`src/rtl/bank_serial_reader.sv`:
```
// Serial-port read initiator for a 64 x 32 register bank. It shifts the selected
// register out LSB-first and can loop each bit back in so the read does not destroy the register.
module bank_serial_reader #(
  parameter int WIDTH  = 32,
  parameter int ADDR_W = 6,
  parameter int SETTLE = 1
) (
  input  logic              clk_i,
  input  logic              reset_i,
  input  logic              req_valid_i,
  output logic              req_ready_o,
  input  logic [ADDR_W-1:0] req_addr_i,
  input  logic              req_restore_i,
  output logic              resp_valid_o,
  input  logic              resp_ready_i,
  output logic [WIDTH-1:0]  resp_data_o,
  output logic [ADDR_W-1:0] resp_addr_o,
  output logic              busy_o,
  output logic [ADDR_W-1:0] bank_reg_select_o,
  output logic              bank_output_enable_o,
  output logic              bank_shift_right_o,
  output logic              bank_serial_in_o,
  input  logic              bank_serial_out_i
);

  localparam int CNT_MAX = (WIDTH > SETTLE) ? WIDTH : SETTLE;
  localparam int CNT_W   = $clog2(CNT_MAX + 1);

  localparam logic [1:0] S_IDLE  = 2'd0;
  localparam logic [1:0] S_SETUP = 2'd1;
  localparam logic [1:0] S_SHIFT = 2'd2;
  localparam logic [1:0] S_DONE  = 2'd3;

  logic [1:0]        state_q, state_d;
  logic [CNT_W-1:0]  cnt_q, cnt_d;
  logic [WIDTH-1:0]  data_q, data_d;
  logic [ADDR_W-1:0] addr_q, addr_d;
  logic              restore_q, restore_d;

  logic              req_ready_q, req_ready_d;
  logic              busy_q, busy_d;
  logic              resp_valid_q, resp_valid_d;
  logic [ADDR_W-1:0] sel_q, sel_d;
  logic              oe_q, oe_d;
  logic              shift_q, shift_d;

  always_comb begin
    state_d   = state_q;
    cnt_d     = cnt_q;
    data_d    = data_q;
    addr_d    = addr_q;
    restore_d = restore_q;
    case (state_q)
      S_IDLE: begin
        if (req_valid_i && req_ready_q) begin
          addr_d    = req_addr_i;
          restore_d = req_restore_i;
          data_d    = '0;
          cnt_d     = CNT_W'(SETTLE);
          state_d   = S_SETUP;
        end
      end
      S_SETUP: begin
        if (cnt_q == CNT_W'(1)) begin
          cnt_d   = CNT_W'(WIDTH);
          state_d = S_SHIFT;
        end else begin
          cnt_d = cnt_q - CNT_W'(1);
        end
      end
      S_SHIFT: begin
        // bank_serial_out still holds the pre-shift bit 0 at this edge
        data_d = {bank_serial_out_i, data_q[WIDTH-1:1]};
        cnt_d  = cnt_q - CNT_W'(1);
        if (cnt_q == CNT_W'(1)) begin
          state_d = S_DONE;
        end
      end
      S_DONE: begin
        if (resp_ready_i) begin
          state_d = S_IDLE;
        end
      end
      default: state_d = S_IDLE;
    endcase
  end

  // Outputs are registered from the next state so they line up with state_q.
  always_comb begin
    req_ready_d  = (state_d == S_IDLE);
    busy_d       = (state_d != S_IDLE);
    resp_valid_d = (state_d == S_DONE);
    oe_d         = (state_d == S_SETUP) || (state_d == S_SHIFT);
    shift_d      = (state_d == S_SHIFT);
    sel_d        = (state_d == S_IDLE) ? '0 : addr_d;
  end

  always_ff @(posedge clk_i or posedge reset_i) begin
    if (reset_i) begin
      state_q      <= S_IDLE;
      cnt_q        <= '0;
      data_q       <= '0;
      addr_q       <= '0;
      restore_q    <= 1'b0;
      req_ready_q  <= 1'b1;
      busy_q       <= 1'b0;
      resp_valid_q <= 1'b0;
      sel_q        <= '0;
      oe_q         <= 1'b0;
      shift_q      <= 1'b0;
    end else begin
      state_q      <= state_d;
      cnt_q        <= cnt_d;
      data_q       <= data_d;
      addr_q       <= addr_d;
      restore_q    <= restore_d;
      req_ready_q  <= req_ready_d;
      busy_q       <= busy_d;
      resp_valid_q <= resp_valid_d;
      sel_q        <= sel_d;
      oe_q         <= oe_d;
      shift_q      <= shift_d;
    end
  end

  assign req_ready_o          = req_ready_q;
  assign busy_o               = busy_q;
  assign resp_valid_o         = resp_valid_q;
  assign resp_data_o          = data_q;
  assign resp_addr_o          = addr_q;
  assign bank_reg_select_o    = sel_q;
  assign bank_output_enable_o = oe_q;
  assign bank_shift_right_o   = shift_q;
  assign bank_serial_in_o     = bank_serial_out_i & restore_q & (state_q == S_SHIFT);

endmodule

```
`config.mk`:
```
export PLATFORM = ihp-sg13g2
export DESIGN_NAME = bank_serial_reader
export DESIGN_NICKNAME = d
export VERILOG_FILES = /design/src/rtl/bank_serial_reader.sv
export SDC_FILE = /design/constraint.sdc
export NUM_CORES = 1
export LEC_CHECK = 0
export ABC_AREA = 1
export BUFFER_PORTS_ARGS = -buffer_cell sg13g2_buf_1
export CAP_MARGIN = 0
export CORE_MARGIN = 35
export CORE_UTILIZATION = 40
export DETAILED_ROUTE_END_ITERATION = 10
export GPL_ROUTABILITY_DRIVEN = 0
export PLACE_DENSITY_LB_ADDON = 0.12
export SLEW_MARGIN = 20
export SYNTH_ARGS = -nofsm -noshare
export SYNTH_HDL_FRONTEND = slang
export SYNTH_SLANG_ARGS = --single-unit
```
`constraint.sdc`:
```
create_clock -name clk_i -period 2.3 [get_ports clk_i]
set_input_delay 0.23 -clock clk_i [delete_from_list [all_inputs] [get_ports clk_i]]
set_output_delay 0.23 -clock clk_i [all_outputs]
set_load 0.05 [all_outputs]
```
==> qor.yml, run 1 <==
synthTopCellsByArea: "dfrbpq_1, o21ai_1, nand2_1"
synth.most_common_cell: "dfrbpq_1"
cp-endpoint: "bank_serial_in_o"
fin_setup_tns_ns: 0
syn_area_sq_um: 4230
grtUsageTotal_pct: 3.88
grt_pass1_wl_um: 12800
startpoint: "state_q[1]"
tap_cells: 0
routed_wl_um: 8410
status: "complete, but fails checks"
die_area_sq_um: 29900
r2r_slack_ns: 1.14
cts_hold_buf: 0
num-nets-final: 330
critPathLaunchType: "register"
synth.avg_cell_area_sq_um: 18.6
cts_resized: 0
multiInputGateArea_sq_um: 1080
slew_viol_final: 0
antenna_left: 0
grt_pass1_vias: 1800
min_path_cells: 3
ff_latch_area_sq_um: 2840
grt_max_degree: 17
violations: "max-fanout violations"
max_freq_mhz: 718
synthToLayoutAreaGrowth_pct: 21.3
drive_above_1_share_pct: 8.07
crit_type: "register to primary output"
relSlewSlack_pct: 89.9
rows: 26
crit-reg2reg-launch: "state_q[1]"
start_util_pct: 41.9
fin_crit_ns: 1.39
required_ns: 2.07
hpwl_um: 6820
irDropWorstVdd_mv: 3.75
cap_violations: 0
reg2regPathDepth: 6
n_fill_cell: 591
post_synth_inst_count: 227
core_area_sq_um: 10100
antenna_cells: 0
rsz0062_at_grt: "no"
clk_pin_slew_ns: 0.03
drtPass1Iterations: 4
vias: 1661
cts.path.max_buffers: 2
r2r-end: "bank_reg_select_o[4]"
syn-num-nets: 239
drtIter0Drc: 66
antenna_found_initial: 0
h-tree-depth: 4
worst_slew_pin_slew_ns: 0.254
worst-endpoint-arrival_ns: 1.16
period_share_pct: 60.6
power_density_nw_per_um2: 646
yosysSeqAreaShare_pct: 67.2
synth_seq_cells: 58
numCtsBuffers: 17
hold_violations: 0
post-cts-setup-buffers: 0
globalRouteOverflowTotal: 0
cts-root-buf: "buf_4"
tritoncts: "done"
routedWlPerCell_um: 26.1
worst_setup_path_end_kind: "primary output"
hold_class: "input port to register"
worstSkewPairLatency_ns: 0.33
synthTopCellsByCount: "dfrbpq_1, nand2_1, o21ai_1"
num_io_pins: 62
finalSetupViolCount: 0
portBuffers: 61
die_w_um: 173
synth_top_area_share_pct: 67.2
synth_warnings: 1
drc: 0
drv_fanout: 1
ys_types: 23
clock-sinks: 58
yosysTopAreaCell: "dfrbpq_1"
ys.flop_type: "dfrbpq_1"
fin_util_pct: 50.8
via_per_inst: 5.16
fp.dieH_um: 173
crit_path_max_fanout: 8
p_leak_uw: 0.333
skew_ns: 0.00554
==> stage by stage <==
stage	power, uW	cells	hold slack [ns]	setup slack (ns)	instance area (sq um)
3_3_place_gp	2530	299	0.290	1.05	4700
4_1_cts	3360	322	0.0717	0.890	5130
2_1_floorplan	2340	227	0.280	0.845	4230
6_report	3310	322	0.0828	0.907	5130
5_1_grt	3470	322	0.0696	0.765	5130
3_5_place_dp	2540	299	0.284	1.00	4700
==> layer usage <==
| layer | vias to the layer above | routed length, um | track usage, % | part of all wire (%) |
|---|---|---|---|---|
| Metal1 | 950 | - | - | - |
| Metal3 | 11 | 3740 | 6.40 | 44 |
| Metal4 | 0 | 32 | 0 | 0.38 |
| Metal5 | - | 0 | 0 | 0 |
| Metal2 | 700 | 4640 | 9.44 | 55 |
==> registers in the layout, summed over array words and instances, names as in the netlist, 2 cells and up <==
signal and count:
bank_reg_select_o 6, cnt_q 6, resp_addr_o 6, resp_data_o 32
state_q 2
==> layout make-up <==
cell class / instances / share of cell area, %
clock buffer: 17 / 7.64
clock inverter: 6 / 0.637
inverter: 36 / 4.00
multi-input combinational: 125 / 21.0
sequential: 58 / 55.4
timing repair buffer: 80 / 11.3
==> layout by cell type, fill, tap and decap left out, drive strengths merged <==
cell     n
nand2b   1
nor2     6
nand3    5
nand2   50
a21o     1
nor3     5
xnor2    1
o21ai   41
dfrbpq  58
a21oi    2
nand4    1
buf     97
nor2b    9
mux2     1
nand3b   2
inv     42
==> power by group <==
part           internal, uW  switching, uW
Combinational           198            548
Clock                   530            281
Sequential             1680           73.4
Total                  2410            902
==> worst max-delay path, stage by stage, from the launching register on <==
cell	delay [ns]
dfrbpq_1	0.26
nand2_2	0.17
inv_2	0.05
nand2_1	0.07
nor2b_1	0.06
buf_1	0.23
==> cell families after synthesis <==
family / count (synthesis) / synth area share (%)
buffers and inverters: 44 / 7.30
AND/OR/NAND/NOR: 79 / 15.2
XOR/XNOR: 1 / 0.343
multiplexers: 1 / 0.429
flip-flops: 58 / 67.2
AO/OA/AOI/OAI: 44 / 9.53
==> worst min-delay path by stage <==
stage               slack, ns              start               to
detailed placement       0.28     resp_data_o[0]   resp_data_o[0]
CTS                      0.07  bank_serial_out_i  resp_data_o[31]
global route             0.07      req_addr_i[1]   resp_addr_o[1]
finish                   0.08      req_addr_i[0]   resp_addr_o[0]
floorplan                0.28           cnt_q[3]         cnt_q[3]
global placement         0.29     resp_addr_o[4]   resp_addr_o[4]
(Power assumes the default switching activity.)
==> inputs of run 2 (changes only) <==
--- a/config.mk
+++ b/config.mk
@@ -5,7 +5,7 @@
 export SDC_FILE = /design/constraint.sdc
 export NUM_CORES = 1
 export LEC_CHECK = 0
-export ABC_AREA = 1
+export ABC_AREA = 0
 export BUFFER_PORTS_ARGS = -buffer_cell sg13g2_buf_1
 export CAP_MARGIN = 0
 export CORE_MARGIN = 35
==> constraint.sdc (replaced) <==
create_clock -name clk_i -period 1.4 [get_ports clk_i]
set_input_delay 0.14 -clock clk_i [delete_from_list [all_inputs] [get_ports clk_i]]
set_output_delay 0.14 -clock clk_i [all_outputs]
set_load 0.05 [all_outputs]
==> run 2 against run 1 <==
The run still ends with max-fanout violations unresolved. Global-route usage about the same. Sequential share of layout area fell by 1.2 points. Synthesized cell count is 9.7% lower. Critical endpoint unchanged. Highest routed layer unchanged.
==> qor.yml, run 2 <==
drc: 0  # unchanged
hold_class: "input port to register"  # unchanged
power_density_nw_per_um2: 1220  # was 646 nW/um^2
ys.flop_type: "dfrbpq_1"  # unchanged
yosysTopAreaCell: "dfrbpq_1"  # unchanged
post-place-ws_ns: 0.255  # was 1.00 ns
post_synth_inst_count: 205  # was 227
slew_viol_final: 0  # unchanged
post-cts-setup-buffers: 0  # unchanged
grt_max_degree: 17  # unchanged
p_leak_uw: 0.333  # about the same
drive_above_1_share_pct: 8.47  # was 8.07%
tritoncts: "done"  # unchanged
fin_crit_ns: 1.25
status: "complete, but fails checks"  # unchanged
grt_pass1_vias: 1861  # was 1,800
worst-endpoint-arrival_ns: 1.11  # was 1.16 ns
worst_slew_pin_slew_ns: 0.349  # was 0.254 ns
routed_wl_um: 8530  # was 8410 um
final_cell_mix: "buf_1, dfrbpq_1, inv_1"  # was buf_1, dfrbpq_1, nand2_1
rsz0062_at_grt: "no"  # unchanged
die_w_um: 173  # about the same
die_area_sq_um: 29900  # about the same
grt_pass1_wl_um: 12900  # was 12,800 um
cts-root-buf: "buf_4"  # unchanged
violations: "max-fanout violations"  # unchanged
final_common_cell: "buf_1"  # unchanged
critPathLaunchType: "register"  # unchanged
vias: 1709  # was 1,661
antenna_left: 0  # unchanged
syn_area_sq_um: 4230  # about the same
synth.most_common_cell: "dfrbpq_1"  # unchanged
drtIter0Drc: 108  # was 66
worstSkewPairLatency_ns: 0.33  # about the same
fp.dieH_um: 173  # about the same
syn-num-nets: 217  # was 239
crit_path_max_fanout: 7  # was 8
start_util_pct: 41.9  # about the same
crit_type: "register to primary output"  # unchanged
core_area_sq_um: 10100  # unchanged
finalSetupViolCount: 0  # unchanged
synthTopCellsByCount: "dfrbpq_1, inv_1, a22oi_1"  # was dfrbpq_1, nand2_1, o21ai_1
synth_seq_cells: 58  # unchanged
final_area_sq_um: 5250  # was 5130 sq um
max_freq_mhz: 800
synth.avg_cell_area_sq_um: 20.6  # was 18.6 sq um
cts.path.max_buffers: 2  # unchanged
rows: 26  # unchanged
required_ns: 1.26  # was 2.07 ns
clk_pin_slew_ns: 0.03  # about the same
drv_fanout: 1  # unchanged
worst_slack_ns: 0.151  # was 0.907 ns
period_share_pct: 89.2
r2r_slack_ns: 0.28  # was 1.14 ns
largest_reg_flops: 32  # unchanged
synth_warnings: 1  # unchanged
tap_cells: 0  # unchanged
num-nets-final: 315  # was 330
h-tree-depth: 4  # unchanged
irDropWorstVdd_mv: 12.2  # was 3.75 mV
synthToLayoutAreaGrowth_pct: 24.0  # was 21.3%
synth_top_area_share_pct: 67.2  # about the same
yosysSeqAreaShare_pct: 67.2  # about the same
cap_violations: 0  # unchanged
clock-sinks: 58  # unchanged
hpwl_um: 6760  # was 6820 um
via_per_inst: 5.57  # was 5.16
worst_setup_path_end_kind: "primary output"  # unchanged
globalRouteOverflowTotal: 0  # unchanged
relSlewSlack_pct: 86.1  # was 89.9%
antenna_found_initial: 0  # unchanged
power_uw: 6390  # was 3310 uW
hold_violations: 0  # unchanged
portBuffers: 61  # unchanged
grtUsageTotal_pct: 3.93  # was 3.88%
fin_setup_tns_ns: 0  # unchanged
place_area_sq_um: 4720  # was 4700 sq um
numCtsBuffers: 17  # unchanged
drtPass1Iterations: 4  # unchanged
skew_ns: 0.00542  # was 0.00554 ns
ys_types: 24  # was 23
num_io_pins: 62  # unchanged
n_fill_cell: 565  # was 591
antenna_cells: 0  # unchanged
synthTopCellsByArea: "dfrbpq_1, a22oi_1, inv_1"  # was dfrbpq_1, o21ai_1, nand2_1
routedWlPerCell_um: 27.8  # was 26.1 um
timing.hold.ws_ns: 0.0182  # was 0.0828 ns
[run 2: cell count changes after synthesis, moves of 4 or more]
| cell | change |
|---|---|
| inv_2 | -5 |
| mux2_1 | +8 |
| buf_2 | +5 |
| o21ai_1 | -32 |
| nor2b_1 | -6 |
| nand2_1 | -44 |
| a22oi_1 | +38 |
| nand2b_1 | +4 |
| inv_1 | +12 |
[run 2: per-stage QoR]
stage | utilization, % | instances
final | 52.0 | 307
after floorplan | - | 205
after CTS | 51.0 | 301
after global placement | 46.6 | 276
after global routing | 52.0 | 307
after detailed placement | 46.8 | 278
[run 2: final timing paths]
path | end | from | cells after the start
worst min-delay path | restore_q | req_restore_i | 2
worst max-delay path | bank_serial_in_o | state_q[1] | 3
worst min register to register | resp_data_o[0] | resp_data_o[0] | 2
max in group asynchronous | resp_data_o[19] | reset_i | 5
worst max register to register | resp_data_o[11] | state_q[1] | 6
min in group asynchronous | resp_data_o[23] | reset_i | 2
[run 2: timing repair]
item | CTS | global route
hold buffers | 0 | 6
gates resized for setup | 0 | 0
endpoints found under the hold margin | 0 | 7
[run 2: report_power, final]
group	switching, uW	total (uW)	internal (uW)
Combinational	1290	1800	511
Sequential	237	3250	3010
Clock	469	1340	871
[run 2: routing by layer]
metal,routed length [um],share of wire [%],global-route usage [%]
Metal4,21,0.25,0
Metal5,0,0,0
Metal3,4180,49,7.19
Metal2,4330,51,8.67
[run 2: cell families (layout without fill, tap and decap cells)]
group,after synthesis,count (layout),synth area share (%)
xor gates and xnor gates,1,1,0.343
and+or+nand+nor,31,31,7.12
DFF,58,58,67.2
buffers and inverters,55,157,8.88
AOI/OAI and AO/OA,51,51,12.6
muxes,9,9,3.86
[run 2: worst max-delay path: stages (launching register included)]
cell and delay [ns]:
dfrbpq_1 0.25, nor2b_1 0.16, and3_1 0.15, buf_1 0.22
[run 2: area by class of cell]
class / count / area [sq um] / share of cell area [%]
clock buffers: 17 / 392 / 7.47
clock inverters: 6 / 32.7 / 0.623
inverters: 43 / 234 / 4.46
multi-input cells: 92 / 1010 / 19.3
flip-flops and latches: 58 / 2840 / 54.2
repair buffers: 91 / 731 / 13.9
==> inputs of run 3 (changes only) <==
==> constraint.sdc (replaced) <==
create_clock -name clk_i -period 1.07 [get_ports clk_i]
set_input_delay 0.107 -clock clk_i [delete_from_list [all_inputs] [get_ports clk_i]]
set_output_delay 0.107 -clock clk_i [all_outputs]
set_load 0.05 [all_outputs]
==> run 3 against run 2 <==
The flow still finishes with violations (max-fanout violations). Largest cell class unchanged. Combinational power grew 41%. Via count grew 2.3%. Total power grew 34%. Critical path depth grew 1. Final area grew 4.7%. Register-to-register slack lost 0.22 ns. First-iteration DRC count shrank 35%. Global-route usage is essentially flat. Wire length grew 0.40%. Clock skew shrank 0.00088 ns.
==> qor.yml, run 3 (same netlist as run 2, synthesis figures left out) <==
globalRouteOverflowTotal: 0  # unchanged
clock-sinks: 58  # unchanged
via_per_inst: 5.35  # was 5.57
cts.path.max_buffers: 2  # unchanged
critPathLaunchType: "register"  # unchanged
worst-endpoint-arrival_ns: 0.96  # was 1.11 ns
r2r-end: "resp_addr_o[0]"  # was resp_data_o[11]
grt_pass1_wl_um: 12800  # was 12,900 um
irDropWorstVdd_mv: 12.1  # was 12.2 mV
worst_setup_path_end_kind: "primary output"  # unchanged
die_area_sq_um: 29900  # unchanged
drv_fanout: 1  # unchanged
crit-reg2reg-launch: "state_q[1]"  # unchanged
cp.depth: 4  # was 3
start_util_pct: 41.9  # unchanged
tritoncts: "done"  # unchanged
relSlewSlack_pct: 89.8  # was 86.1%
crit_path_max_fanout: 2  # was 7
path_cells: "nor2b_2 -> buf_8 -> and3_1 -> buf_8"  # was nor2b_1 -> and3_1 -> buf_1
antenna_left: 0  # unchanged
finalSetupViolCount: 0  # unchanged
worst_slew_pin_slew_ns: 0.255  # was 0.349 ns
routed_wl_um: 8570  # was 8530 um
dp.cells: 290  # was 278
critPathMaxStageDelay_ns: 0.19  # was 0.25 ns
crit_type: "register to primary output"  # unchanged
portBuffers: 61  # unchanged
h-tree-depth: 4  # unchanged
grtUsageTotal_pct: 3.92  # was 3.93%
crit_slowest_cell: "dfrbpq_2"  # was dfrbpq_1
routedWlPerCell_um: 26.2  # was 27.8 um
slew_viol_final: 0  # unchanged
drc: 0  # unchanged
fin_crit_ns: 1.06
worst_path_most_repeated_cell: "buf_8"
reg2regPathDepth: 5  # was 6
status: "complete, but fails checks"  # unchanged
vias: 1749  # was 1,709
timing.hold.ws_ns: 0.0611  # was 0.0182 ns
final_common_cell: "buf_1"  # unchanged
grt_pass1_vias: 1908  # was 1,861
antenna_cells: 0  # unchanged
cp-endpoint: "bank_serial_in_o"  # unchanged
worstSkewPairLatency_ns: 0.33  # about the same
skew_ns: 0.00454  # was 0.00542 ns
clk_pin_slew_ns: 0.03  # about the same
max_freq_mhz: 941
drive_above_1_share_pct: 12.8  # was 8.47%
drtIter0Drc: 70  # was 108
power_density_nw_per_um2: 1560  # was 1220 nW/um^2
fin_setup_tns_ns: 0  # unchanged
required_ns: 0.96  # was 1.26 ns
antenna_found_initial: 0  # unchanged
violations: "max-fanout violations"  # unchanged
cp_num_buf_inv: 2  # was 1
startpoint: "state_q[1]"  # unchanged
n_fill_cell: 563  # was 565
hold_class: "input port to async pin"  # was input port to register
drtPass1Iterations: 4  # unchanged
synthToLayoutAreaGrowth_pct: 29.8  # was 24.0%
die_w_um: 173  # unchanged
hold_violations: 0  # unchanged
period_share_pct: 99.4
tap_cells: 0  # unchanged
grt_max_degree: 17  # unchanged
rsz0062_at_grt: "yes"  # was no
r2r_slack_ns: 0.06  # was 0.28 ns
hpwl_um: 6760  # about the same
path_delay_family: "simple AND/OR/NAND/NOR gates"  # unchanged
fin_cells: 327  # was 307
num_io_pins: 62  # unchanged
rows: 26  # unchanged
p_leak_uw: 0.323  # was 0.333 uW
final_cell_mix: "buf_1, dfrbpq_1, inv_1"  # unchanged
fp.dieH_um: 173  # unchanged
largest_reg_flops: 32  # unchanged
numCtsBuffers: 17  # unchanged
cap_violations: 0  # unchanged
cts-root-buf: "buf_4"  # unchanged
num-nets-final: 335  # was 315
core_area_sq_um: 10100  # unchanged
## run 3: layer usage
metal	routed length, um	global-route usage (%)	up-vias
Metal4	25	0	0
Metal3	4240	7.06	8
Metal1	-	-	975
Metal5	0	0	-
Metal2	4300	8.78	766
## run 3: worst min-delay path by stage
stage	from	endpoint	slack, ns	cells after the start
2_1_floorplan	req_addr_i[0]	bank_reg_select_o[0]	0.23	2
3_3_place_gp	resp_data_o[0]	resp_data_o[0]	0.30	2
3_5_place_dp	resp_addr_o[3]	bank_reg_select_o[3]	0.30	2
4_1_cts	resp_ready_i	resp_valid_o	0.05	4
5_1_grt	reset_i	resp_data_o[12]	0.08	2
6_report	reset_i	resp_data_o[12]	0.06	2
## run 3: through the flow
stage	power, uW	instance area [sq um]	utilization [%]	setup slack (ns)
floorplan	6070	4230	-	0.0671
global placement	6780	4860	48.2	-0.00660
detailed placement	6790	4860	48.2	0.00924
CTS	8620	5450	54.0	0.000308
global route	8970	5490	54.4	-0.0563
finish	8550	5490	54.4	0.00689
## run 3: final cells by class
type | count | area, sq um | area share, %
clock buffers | 17 | 392 | 7.14
clock inverters | 6 | 32.7 | 0.595
inverters | 43 | 236 | 4.30
multi-input cells | 92 | 1020 | 18.6
flip-flops and latches | 58 | 2840 | 51.8
repair buffers | 111 | 962 | 17.5
## run 3: what timing repair did
action / CTS / global route
setup endpoints to repair: 1 / 39
setup buffers: 3 / 3
gates resized for setup: 4 / 2
pin swaps: 1 / 3
hold endpoints to repair: 14 / 0
hold buffers: 8 / 0
## run 3: power breakdown
group | internal (uW) | switching (uW)
combinational | 808 | 1730
sequential | 3950 | 305
clock | 1140 | 611
total | 5900 | 2650
